<file path="src/rtl/ball_collision_detect.sv">
// Ball collision producer: box test, edge flags, first brick hit per frame.
// Optional debug counter behind `BALL_COL_DEBUG_EN (col_count tied 0 when undefined).
//
// Ports:
//   clk, rst                      clock, synchronous active-high reset
//   frame_pulse                   1-cycle end-of-visible-frame pulse
//   pix_active, pix_x, pix_y      raster position
//   obj_on, brick_on              object masks at the current pixel
//   ball_x, ball_y                ball position from ball_logic
//   ball_on                       combinational ball-box coverage
//   collision, ball_*_col         registered collision pulse and edge flags
//   hit_valid/hit_ready           brick-hit record handshake
//   hit_x, hit_y, hit_overrun     record and sticky drop flag
//   col_count                     collision cycles in the previous frame
module ball_collision_detect #(
  parameter int BALL_SIZE = 4,
  parameter int CNT_W     = 8
) (
  input  logic             clk,
  input  logic             rst,
  input  logic             frame_pulse,
  input  logic             pix_active,
  input  logic [9:0]       pix_x,
  input  logic [8:0]       pix_y,
  input  logic             obj_on,
  input  logic             brick_on,
  input  logic [9:0]       ball_x,
  input  logic [8:0]       ball_y,
  output logic             ball_on,
  output logic             collision,
  output logic             ball_top_col,
  output logic             ball_left_col,
  output logic             ball_bottom_col,
  output logic             ball_right_col,
  output logic             hit_valid,
  input  logic             hit_ready,
  output logic [9:0]       hit_x,
  output logic [8:0]       hit_y,
  output logic             hit_overrun,
  output logic [CNT_W-1:0] col_count
);

  localparam logic [10:0] SZX = 11'(BALL_SIZE - 1);
  localparam logic [9:0]  SZY = 10'(BALL_SIZE - 1);

  typedef enum logic [1:0] {
    S_IDLE,
    S_ARMED,
    S_PEND
  } state_t;

  // Shadow ball position, frozen for the whole frame
  logic [9:0] bx_q;
  logic [8:0] by_q;
  logic       fp_q;

  // ball_logic updates at the frame_pulse edge, so the new
  // position is sampled one cycle later.
  always_ff @(posedge clk) begin
    if (rst) begin
      fp_q <= 1'b0;
      bx_q <= ball_x;
      by_q <= ball_y;
    end else begin
      fp_q <= frame_pulse;
      if (fp_q) begin
        bx_q <= ball_x;
        by_q <= ball_y;
      end
    end
  end

  // Box compare one bit wider so the far edge never wraps
  logic [10:0] px_w, bx_w, bx_end;
  logic [9:0]  py_w, by_w, by_end;
  logic        in_box;

  assign px_w   = {1'b0, pix_x};
  assign bx_w   = {1'b0, bx_q};
  assign bx_end = bx_w + SZX;
  assign py_w   = {1'b0, pix_y};
  assign by_w   = {1'b0, by_q};
  assign by_end = by_w + SZY;

  assign in_box = pix_active
                & (px_w >= bx_w) & (px_w <= bx_end)
                & (py_w >= by_w) & (py_w <= by_end);

  assign ball_on = in_box;

  // Collision and edge flags
  logic       coll_d, coll_q;
  logic [3:0] flg_d, flg_q;

  assign coll_d = in_box & obj_on;
  assign flg_d  = {py_w == by_w,
                   px_w == bx_w,
                   py_w == by_end,
                   px_w == bx_end} & {4{coll_d}};

  always_ff @(posedge clk) begin
    if (rst) begin
      coll_q <= 1'b0;
      flg_q  <= 4'b0;
    end else begin
      coll_q <= coll_d;
      flg_q  <= flg_d;
    end
  end

  // Suppressed during frame_pulse so ball_logic's clear wins
  assign collision       = coll_q   & ~frame_pulse;
  assign ball_top_col    = flg_q[3] & ~frame_pulse;
  assign ball_left_col   = flg_q[2] & ~frame_pulse;
  assign ball_bottom_col = flg_q[1] & ~frame_pulse;
  assign ball_right_col  = flg_q[0] & ~frame_pulse;

  // Brick hit FSM
  state_t     state_q, state_d;
  logic [9:0] hx_q, hx_d;
  logic [8:0] hy_q, hy_d;
  logic       ovr_q, ovr_d;
  logic       bhit;

  assign bhit = in_box & brick_on;

  always_ff @(posedge clk) begin
    if (rst) begin
      state_q <= S_IDLE;
      hx_q    <= 10'd0;
      hy_q    <= 9'd0;
      ovr_q   <= 1'b0;
    end else begin
      state_q <= state_d;
      hx_q    <= hx_d;
      hy_q    <= hy_d;
      ovr_q   <= ovr_d;
    end
  end

  always_comb begin
    state_d = state_q;
    hx_d    = hx_q;
    hy_d    = hy_q;
    ovr_d   = ovr_q;
    unique case (state_q)
      S_PEND: begin
        if (hit_ready) begin
          // Handshake completes even alongside frame_pulse
          state_d = frame_pulse ? S_ARMED : S_IDLE;
        end else if (frame_pulse | bhit) begin
          ovr_d = 1'b1;
        end
      end
      S_ARMED: begin
        if (frame_pulse) begin
          state_d = S_ARMED;
        end else if (bhit) begin
          hx_d    = pix_x;
          hy_d    = pix_y;
          state_d = S_PEND;
        end
      end
      default: begin
        if (frame_pulse) state_d = S_ARMED;
      end
    endcase
  end

  assign hit_valid   = (state_q == S_PEND);
  assign hit_x       = hx_q;
  assign hit_y       = hy_q;
  assign hit_overrun = ovr_q;

`ifdef BALL_COL_DEBUG_EN
  localparam logic [CNT_W-1:0] CMAX = '1;

  logic [CNT_W-1:0] cnt_q, cnt_d;
  logic [CNT_W-1:0] cc_q, cc_d;

  always_comb begin
    cnt_d = cnt_q;
    cc_d  = cc_q;
    if (frame_pulse) begin
      cc_d  = cnt_q;
      cnt_d = '0;
    end else if (collision && cnt_q != CMAX) begin
      cnt_d = cnt_q + 1'b1;
    end
  end

  always_ff @(posedge clk) begin
    if (rst) begin
      cnt_q <= '0;
      cc_q  <= '0;
    end else begin
      cnt_q <= cnt_d;
      cc_q  <= cc_d;
    end
  end

  assign col_count = cc_q;
`else
  assign col_count = '0;
`endif

endmodule

</file>
<file path="config.mk">
export PLATFORM = ihp-sg13g2
export DESIGN_NAME = ball_collision_detect
export DESIGN_NICKNAME = d
export VERILOG_FILES = /design/src/rtl/ball_collision_detect.sv
export SDC_FILE = /design/constraint.sdc
export NUM_CORES = 1
export LEC_CHECK = 0
export BUFFER_PORTS_ARGS = -buffer_cell sg13g2_buf_2
export CAP_MARGIN = 20
export CORE_ASPECT_RATIO = 2
export CORE_UTILIZATION = 55
export CTS_CLUSTER_SIZE = 4
export DETAILED_ROUTE_END_ITERATION = 8
export MAX_ROUTING_LAYER = Metal4
export PLACE_DENSITY_LB_ADDON = 0.1
export SLEW_MARGIN = 20
export SYNTH_ARGS = -nofsm -noshare
export SYNTH_HDL_FRONTEND = slang
export SYNTH_SLANG_ARGS = --single-unit
</file>
<file path="constraint.sdc">
create_clock -name clk -period 3.4 [get_ports clk]
set_input_delay 0.68 -clock clk [delete_from_list [all_inputs] [get_ports clk]]
set_output_delay 0.68 -clock clk [all_outputs]
set_load 0.01 [all_outputs]
</file>
# Word-level counts from Yosys, hierarchy flattened
# Index checks and enable logic that the tools add are counted.
# totals
register_bits	47
output_inout_bits	35
word_cells	53
# op_classes
n_addsub	2
magnitude_cmp	4
eq_ne	8
n_mux	10
n_bitwise	15
n_reduce_logical	5
# ops
operator	count
$mux W10	2
$mux W9	2
$add A10 B2 Y11 const B	1
$and A1 B1 Y1	11
$eq A10 B11 Y1	1
$le A10 B11 Y1	1
$add A9 B2 Y10 const B	1
$eq A10 B10 Y1	1
$eq A9 B10 Y1	1
$ge A10 B10 Y1	1
$le A9 B10 Y1	1
$eq A9 B9 Y1	1
$ge A9 B9 Y1	1
$reduce_and A3 Y1	3
$mux W2	4
$and A4 B4 Y4	1
$pmux W2 S2	1
$ne A3 B3 Y1 const B	1
$reduce_bool A3 Y1	1
$eq A2 B1 Y1 const B	1
$eq A2 B2 Y1 const B	1
$ne A2 B1 Y1 const B	1
$not A1 Y1	2
$reduce_bool A2 Y1	1
other kinds (2)	2

# Longest topological paths before layout
# Gate-level depths: netlist of run 1.
# depth
ltp_word	9
mapped_depth	12
mapped_depth_nobuf	8

# Worst setup path before layout of run 1
# Ideal clock, no wire load.
# synth_timing
kind	input to output
startpoint	input pix_y[2]
endpoint	output ball_on
t_arrival_ns	1.703
slack_ns	1.017
path_stages	9
path_buffers	2
path_cell_list	buf_1 > nor2b_1 > a22oi_1 > xnor2_1 > nor4_1 > and3_1 > a22oi_1 > a221oi_1 > buf_2
# synth_via
elab_chain_cells	3
word_cells_on_any_way	4
# synth_rtl
item	line	rtl
from (decl)	24	input logic [8:0] pix_y,
$ge A9 B9 Y1	87	& (py_w >= by_w) & (py_w <= by_end);
$and A1 B1 Y1	87	
$and A1 B1 Y1 *	87	
to (decl)	29	output logic ball_on,
# Every way passes the cells marked *; elsewhere a longest branch is shown, timed or not.

# Worst setup path after layout of run 1
# layout_timing
startpoint	input pix_y[3]
endpoint	output ball_on
# The elaborated chain is that of the path after synthesis.

==> metrics.txt, run 1 <==
Worst Path Required 2.72 ns; H-tree depth 3; clock sink count 47; largest net degree at the start of global routing 9; CP Depth 9; worst reg2reg startpoint by_q[1]; total track usage 0.119; Critical path origin pix_y[3]; RSZ-0062 raised after global routing no; main flop type after synthesis dfrbpq_1; Critical Path AT 2.00 ns; Final period util 0.788; DIE HEIGHT between 150 and 200 um; CP Class primary input to output pin; Clock transition at path regs 0.03 ns; CTS tree done; share of cells above drive strength 1 0.161; Hold WC Path Type register to register; Fillers 646; Post-Route WL 12.6 mm; CP delay by family, top simple AND/OR/NAND/NOR gates; Setup Buffers After CTS 0; P per Cell Area 183 nW/um2; total die area roughly 21,000 um2; tapcell count 0; fmax 373 MHz; last element of the critical path ball_on; clk root buf buf_8; status completed; First-pass DRT Iterations 4; total power 1.36 mW; Syn Area/Cell 14.9 um2; Final Max Tran Viols 0; first-pass GRT wire length 20.4 mm; worst rel slew slack 0.776; hold_buf cts 0; Worst Max-Slew Pin Slew 0.561 ns; reg-to-reg critical path endpoint hit_x[5]; Clock Latency Late Sink 0.17 ns; initial DRC count 200; MaxCap Viol Count 0; Die Wd 112 um; vias in the first global route 3,208; Reg2Reg Setup Slack 0.89 ns; antenna viol nets, final 0; # IOs 80; Yosys reg bits 47; Cell Area, Synth 6580 um2; dpl hpwl 10.5 mm; num rows 40; DRC 0; vias slightly above 3,000; diode count 0; vias per cell 5.69; chain of cells forming the critical path buf_2 > nor2b_1 > a22oi_1 > xnor2_1 > nor4_1 > and3_1 > a22oi_1 > a221oi_1 > buf_2; gr ovfl total 0; largest stage delay on the critical path 0.25 ns; Bufs and invs on worst path 2; worst-path fanout max 6; Synth Instances approximately 440; register area share after synthesis 0.350; CTS buffer count 9; synth warn 1; Netlist cell types 36; post-CTS resize count 0; Slowest-stage cell, CP a221oi_1; endpoints failing setup 0; layout net count 594; # port buffers 71; worst vdd ir approximately 1500 uV; Leak roughly 290 nW; average wire per standard cell between 20 and 25 um; endpoint type of the worst setup path output pin; final RePlAce weighted congestion ~0.62; Layout Skew 0.00303 ns; Critical Path Source Type primary input; Core ar. 11,600 um2; initial antenna violation count 0; setup tns final 0 ns; max-fanout violation count 0; P&R area growth vs syn 13.0%; CTS Buffer Depth 2; final hold violations 0; R2R cell count 9; Final min period 2.68 ns; initial core utilization 0.567
==> synthesized netlist by cell type (3+ instances only) <==
master    instances  area [um2]
nor3_1           13         118
and2_1            4        36.3
dfrbpq_1         47        2300
buf_4             6        87.1
inv_1            27         147
a21oi_1          19         172
nand2b_1         14         127
xnor2_1          22         319
nand3_1           7        63.5
nand3b_1          5        63.5
nor4_1            4        43.5
and3_1            5        63.5
or2_1             5        45.4
nand4_1           8        87.1
buf_1            20         145
nand2_1          16         116
nor2b_1          58         526
a21o_1            7        88.9
o21ai_1          20         181
mux2_1           42         762
nor4_2            3        65.3
a221oi_1         15         218
buf_8             6         142
nor2_1           37         269
buf_2             9        81.6
a22oi_1           8        86.8
==> tightest hold or removal path, delay by kind of cell (launching register included) <==
family	cells	cell delay [ns]
AO/OA/AOI/OAI	1	0.06
flip-flops	1	0.21
buffers and inverters	1	0.04
==> worst min path at each step <==
stage | startpoint | to | cells after the start
after global routing | state_q[0] | state_q[0] | 2
after detailed placement | state_q[0] | state_q[0] | 2
after CTS | state_q[0] | state_q[0] | 2
after floorplan | state_q[0] | state_q[0] | 2
final | state_q[0] | state_q[0] | 2
after global placement | by_q[8] | by_q[8] | 1
==> metrics by stage <==
stage	worst slack [ns]	utilization	hold slack (ns)	std cells	cell area, um2
floorplan	1.02	-	0.317	494	6970
CTS	0.699	0.640	0.357	548	7440
detailed placement	0.688	0.622	0.348	538	7220
finish	0.721	0.640	0.352	548	7440
global placement	0.711	0.622	0.348	538	7220
global route	0.560	0.640	0.386	548	7440
==> power breakdown <==
part	switching (mW)	total, mW	internal (mW)
logic	0.125	0.231	0.105
registers	0.0254	0.796	0.771
clock network	0.135	0.331	0.195
total	0.286	1.36	1.07
==> per-layer routing <==
metal | vias to the layer above | routed length, um | track usage
Metal1 | 1690 | - | -
Metal2 | 1336 | 7360 | 0.241
Metal3 | 93 | 4710 | 0.114
Metal4 | 0 | 551 | 0.00285
Metal5 | - | 0 | -
==> state kept, by name, indices dropped and copies added, names as in the netlist <==
name / flops
by_q: 9
coll_q: 1
state_q: 2
hit_x: 10
fp_q: 1
hit_y: 9
hit_overrun: 1
flg_q: 4
bx_q: 10
==> cell usage in the layout, fill, tap and decap left out <==
cell type and count:
nor2_1 37, dfrbpq_1 47, nand2_1 16, inv_2 1
nand2b_1 14, nor3_1 13, a22oi_1 8, or2_1 5
nor4_1 4, a21o_1 7, nand3b_1 5, buf_2 72
buf_1 14, tiehi 47, a221oi_1 15, nor2b_1 58
nor4_2 3, nor3_2 1, or4_1 2, o21ai_1 20
and2_1 4, inv_1 28, mux2_1 42, nand4_1 8
tielo 8, and3_1 5, a21oi_1 19, mux2_2 2
xor2_1 2, buf_8 9, or3_1 1, and4_1 2
xnor2_1 22, nand3_1 7
==> cell families after synthesis <==
family                 share of synthesized area
AO/OA/AOI/OAI                              0.114
XOR/XNOR                                  0.0529
buffers and inverters                     0.0995
flip-flops                                 0.350
multiplexers                               0.122
other                                    0.00221
AND/OR/NAND/NOR                            0.260
==> layout make-up <==
class                      instances  area (um2)  share of cell area
multi-input combinational        322        3610               0.485
sequential                        47        2300               0.310
timing repair buffer              86         755               0.101
tie                               55         399              0.0537
clock buffer                       9         212              0.0285
inverter                          28         154              0.0207
clock inverter                     1        5.44            0.000732
Power figures use the tool's default switching activity.
==> run 2, diff against run 1 <==
Clock period 3.4 ns to 2.5 ns, I/O delays scaled along.
==> run 2 against run 1 <==
Clock skew up 0.0032 ns; critical path type is now register to output pin; sequential power up 36%; largest power group unchanged; combinational power up 44%; utilization up 0.88 points; worst hold slack better by 0.012 ns; critical endpoint unchanged; sequential share of layout area down 0.42 points; wire length up 3.1%; register-to-register slack worse by 0.52 ns; die area unchanged; first-iteration DRC count up 18%; clock power up 38%; final area up 1.4%.
==> metrics.txt, run 2 (synthesis results as in run 1) <==
Core ar. 11,600 um2 (unchanged); Critical Path Source Type register (was primary input); final hold violations 0 (unchanged); Post-Route WL 13.0 mm (was 12.6 mm); gr ovfl total 0 (unchanged); antenna viol nets, final 0 (unchanged); chain of cells forming the critical path buf_1 > or2_2 > o21ai_1 > a221oi_1 > o21ai_1 > a221oi_1 > o21ai_1 > a221oi_1 > buf_2 > buf_2 (was buf_2 > nor2b_1 > a22oi_1 > xnor2_1 > nor4_1 > and3_1 > a22oi_1 > a221oi_1 > buf_2); worst rel slew slack 0.822 (was 0.776); Worst Max-Slew Pin Slew 0.447 ns (was 0.561 ns); setup tns final 0 ns (unchanged); largest net degree at the start of global routing 9 (unchanged); Final Max Tran Viols 0 (unchanged); vias per cell 5.88 (was 5.69); MaxCap Viol Count 0 (unchanged); fmax 428 MHz; Critical Path AT 1.84 ns (was 2.00 ns); Setup Slack @ Placement 0.196 ns (was 0.688 ns); vias 3,289 (was 3,119); total track usage 0.118 (was 0.119); Final min period 2.34 ns; Hold WC Path Type register to register (unchanged); max-fanout violation count 0 (unchanged); Worst Path Required 2.00 ns (was 2.72 ns); H-tree depth 3 (unchanged); diode count 0 (unchanged); # port buffers 71 (unchanged); initial DRC count 236 (was 200); CTS Buffer Depth 2 (unchanged); Final period util 0.936; dpl hpwl 10.6 mm (was 10.5 mm); DRC 0 (unchanged); P per Cell Area 248 nW/um2 (was 183 nW/um2); CTS tree done (unchanged); total die area 21,300 um2 (unchanged); endpoints failing setup 0 (unchanged); worst vdd ir 1970 uV (was 1510 uV); first-pass GRT wire length 20.0 mm (was 20.4 mm); Leak 288 nW (was 292 nW); layout net count 605 (was 594); vias in the first global route 3,183 (was 3,208); DIE HEIGHT 190 um (unchanged); Die Wd 112 um (unchanged); P&R area growth vs syn 14.6% (was 13.0%); average wire per standard cell 23.3 um (was 23.0 um); CP Class register to output pin (was primary input to output pin); clk root buf buf_8 (unchanged); Clock Latency Late Sink 0.18 ns (was 0.17 ns); endpoint type of the worst setup path output pin (unchanged); Clock transition at path regs 0.03 ns (about the same); # IOs 80 (unchanged); Fin Hold WS 0.363 ns (was 0.352 ns); setup ws final 0.161 ns (was 0.721 ns); share of cells above drive strength 1 0.165 (was 0.161); num rows 40 (unchanged); Non-Filler Instances 559 (was 548); initial core utilization 0.567 (unchanged); commonest cells after routing, fill and taps aside 74 x buf_2, 58 x nor2b_1, 47 x dfrbpq_1, 47 x tiehi, 42 x mux2_1 (was 72 x buf_2, 58 x nor2b_1, 47 x dfrbpq_1, 47 x tiehi, 42 x mux2_1); status completed (unchanged); total power 1.87 mW (was 1.36 mW); worst-path fanout max 8 (was 6); First-pass DRT Iterations 5 (was 4); clock sink count 47 (unchanged); CTS buffer count 9 (unchanged); commonest non-fill, non-tap cell in the layout buf_2 (unchanged); placed instance count 542 (was 538); Layout Skew 0.00618 ns (was 0.00303 ns); Slowest-stage cell, CP a221oi_1 (unchanged); tapcell count 0 (unchanged); final RePlAce weighted congestion 0.621 (was 0.624); initial antenna violation count 0 (unchanged); largest stage delay on the critical path 0.23 ns (was 0.25 ns)
[run 2: cell types whose count changed in the layout (fill, tap and decap cells not counted)]
cell	change
or2_1	-1
buf_8	+1
buf_1	+8
buf_2	+2
or2_2	+1
[run 2: worst paths after layout]
path,cells past startpoint,startpoint,end,slack [ns]
max,10,by_q[0],ball_on,0.16
min,2,state_q[0],state_q[0],0.36
max reg2reg,11,by_q[0],hit_y[3],0.37
min reg2reg,2,state_q[0],state_q[0],0.36
[run 2: power breakdown]
group          switching, mW  internal, mW
clock                  0.191         0.266
sequential            0.0311          1.05
combinational          0.180         0.152
[run 2: final cells by class]
cell class	instances	area, um2
multi-input cells	322	3610
flip-flops and latches	47	2300
fillers	629	4070
clock buffers	9	212
clock inverters	1	5.44
inverters	28	154
tie cells	55	399
repair buffers	97	855
[run 2: timing repair]
item | 4_1_cts | 5_1_grt
hold buffers | 0 | 0
resized for setup | 0 | 1
setup buffers | 0 | 7
setup endpoints to repair | 0 | 1
endpoints found under the hold margin | 0 | 0
[run 2: per-stage QoR]
step | utilization | instance area [um2]
2_1_floorplan | - | 6970
3_3_place_gp | 0.624 | 7250
3_5_place_dp | 0.624 | 7250
4_1_cts | 0.643 | 7470
5_1_grt | 0.649 | 7540
6_report | 0.649 | 7540
[run 2: critical path, delay by kind of cell (launching register included)]
| kind | cells | cell delay [ns] |
|---|---|---|
| buf+inv | 3 | 0.39 |
| simple gates | 1 | 0.19 |
| compound gates | 6 | 0.89 |
| flops | 1 | 0.18 |
[run 2: metal layers]
metal	vias to the layer above	share of wire	wire [um]	track usage
Metal2	1443	0.55	7150	0.238
Metal4	0	0.063	817	0
Metal5	-	0	0	-
Metal3	132	0.39	5030	0.117
Metal1	1714	-	-	-
==> run 3, diff against run 2 <==
Settings changed: RECOVER_POWER from default to 100.
==> run 3 against run 2 <==
Critical endpoint unchanged; worst hold slack got worse by 0.0012 ns; sequential power about the same; wire length decreased by 0.51%; power decreased by 0.12%; first-iteration DRC count decreased by 18%; non-clock buffer count unchanged; critical path type unchanged; sequential cell count unchanged.
==> metrics.txt, run 3 (synthesis results as in run 1) <==
Logic pwr share 0.178 (about the same); share of cells above drive strength 1 0.114 (was 0.165); total die area 21,300 um2 (unchanged); Clock Latency Late Sink 0.18 ns (about the same); # port buffers 71 (unchanged); final RePlAce weighted congestion 0.621 (unchanged); Final min period 2.34 ns (about the same); Critical Path AT 1.84 ns (about the same); final hold violations 0 (unchanged); worst rel slew slack 0.822 (about the same); Flop pwr share 0.579 (was 0.578); first-pass GRT wire length 20.0 mm (unchanged); H-tree depth 3 (unchanged); CTS tree done (unchanged); Non-Filler Instances 559 (unchanged); Die Wd 112 um (unchanged); Worst Path Required 2.00 ns (about the same); vias in the first global route 3,183 (unchanged); status completed (unchanged); WL Metal4 795 um (was 817 um); layout net count 605 (unchanged); # IOs 80 (unchanged); Worst Max-Slew Pin Slew 0.445 ns (was 0.447 ns); clock share of power 0.244 (about the same); fmax 427 MHz (was 428 MHz); placed instance count 542 (unchanged); Leak 288 nW (about the same); diode count 0 (unchanged); Core ar. 11,600 um2 (unchanged); largest net degree at the start of global routing 9 (unchanged); Final period util 0.936 (about the same); worst vdd ir 1970 uV (about the same); num rows 40 (unchanged); initial core utilization 0.567 (unchanged); Pint 1.47 mW (about the same); Metal2 wire length 7.16 mm (was 7.15 mm); max-fanout violation count 0 (unchanged); vias 3,239 (was 3,289); clk root buf buf_8 (unchanged); P&R area growth vs syn 13.8% (was 14.6%); Clock transition at path regs 0.03 ns (about the same); initial antenna violation count 0 (unchanged); Layout Skew 0.00561 ns (was 0.00618 ns); CTS buffer count 9 (unchanged); setup tns final 0 ns (unchanged); hold_buf cts 0 (unchanged); total power 1.87 mW (about the same); Hold WC Path Type register to register (unchanged); Critical Path Source Type register (unchanged); Post-Route WL 12.9 mm (was 13.0 mm); average wire per standard cell 23.1 um (was 23.3 um); Net Sw Frac 0.214 (was 0.215); initial DRC count 194 (was 236); clock sink count 47 (unchanged); MaxCap Viol Count 0 (unchanged); commonest cells after routing, fill and taps aside 58 x nor2b_1, 50 x buf_1, 47 x dfrbpq_1, 47 x tiehi, 46 x buf_2 (was 74 x buf_2, 58 x nor2b_1, 47 x dfrbpq_1, 47 x tiehi, 42 x mux2_1); wire length on Metal3 4.98 mm (was 5.03 mm); tapcell count 0 (unchanged); DRC 0 (unchanged); CP Class register to output pin (unchanged); P per Cell Area 249 nW/um2 (was 248 nW/um2); CTS Buffer Depth 2 (unchanged); Psw 0.399 mW (was 0.401 mW); Final Max Tran Viols 0 (unchanged); DIE HEIGHT 190 um (unchanged); endpoint type of the worst setup path output pin (unchanged); antenna viol nets, final 0 (unchanged); endpoints failing setup 0 (unchanged); total track usage 0.118 (unchanged); vias per cell 5.79 (was 5.88); gr ovfl total 0 (unchanged); commonest non-fill, non-tap cell in the layout nor2b_1 (was buf_2); dpl hpwl 10.6 mm (unchanged); worst-path fanout max 8 (unchanged); First-pass DRT Iterations 4 (was 5)
## run 3: cell types whose count changed in the layout (fill, tap and decap cells not counted)
cell,before,now
buf_2,74,46
buf_1,22,50
## run 3: cell type report
| type | count | area [um2] |
|---|---|---|
| multi-input combinational | 322 | 3610 |
| timing repair buffer | 97 | 804 |
| inverter | 28 | 154 |
| sequential | 47 | 2300 |
| tie | 55 | 399 |
| clock inverter | 1 | 5.44 |
| clock buffer | 9 | 212 |
| fill | 636 | 4120 |
## run 3: repair_timing
item / 4_1_cts / 5_1_grt
resized for setup: 0 / 1
endpoints found under the setup margin: 0 / 1
setup buffers: 0 / 7
## run 3: power groups by stage
| stage | Combinational [mW] | Clock [mW] | Sequential (mW) |
|---|---|---|---|
| 2_1_floorplan | 0.283 | 0 | 1.07 |
| 3_3_place_gp | 0.311 | 0 | 1.09 |
| 3_5_place_dp | 0.317 | 0 | 1.09 |
| 4_1_cts | 0.318 | 0.471 | 1.08 |
| 5_1_grt | 0.367 | 0.500 | 1.08 |
| 6_report | 0.331 | 0.454 | 1.08 |
## run 3: path summary, 6_finish.rpt
kind                            cells past startpoint  slack [ns]        from          to
worst max-delay path                               10        0.16     by_q[0]     ball_on
worst min register to register                      2        0.36  state_q[0]  state_q[0]
worst max register to register                     10        0.36     by_q[4]    hit_y[3]
worst min-delay path                                2        0.36  state_q[0]  state_q[0]
## run 3: critical path, stage by stage, from the launching register on
cell      delay [ns]
dfrbpq_1        0.18
buf_1           0.18
or2_2           0.19
o21ai_1         0.07
a221oi_1        0.23
o21ai_1         0.12
a221oi_1        0.14
o21ai_1         0.15
a221oi_1        0.19
buf_2           0.12
buf_2           0.09
## run 3: metal layers
| metal | share of wire | up-vias | global-route usage |
|---|---|---|---|
| Metal5 | 0 | - | - |
| Metal4 | 0.061 | 0 | 0 |
| Metal3 | 0.38 | 111 | 0.117 |
| Metal2 | 0.55 | 1415 | 0.238 |
| Metal1 | - | 1713 | - |
## run 3: through the flow
step / hold slack, ns / instance area, um2 / util / setup WS (ns)
2_1_floorplan: 0.317 / 6970 / - / 0.477
3_3_place_gp: 0.352 / 7250 / 0.624 / 0.205
3_5_place_dp: 0.365 / 7250 / 0.624 / 0.196
4_1_cts: 0.375 / 7470 / 0.643 / 0.00534
5_1_grt: 0.385 / 7490 / 0.645 / -0.0352
6_report: 0.362 / 7490 / 0.645 / 0.161
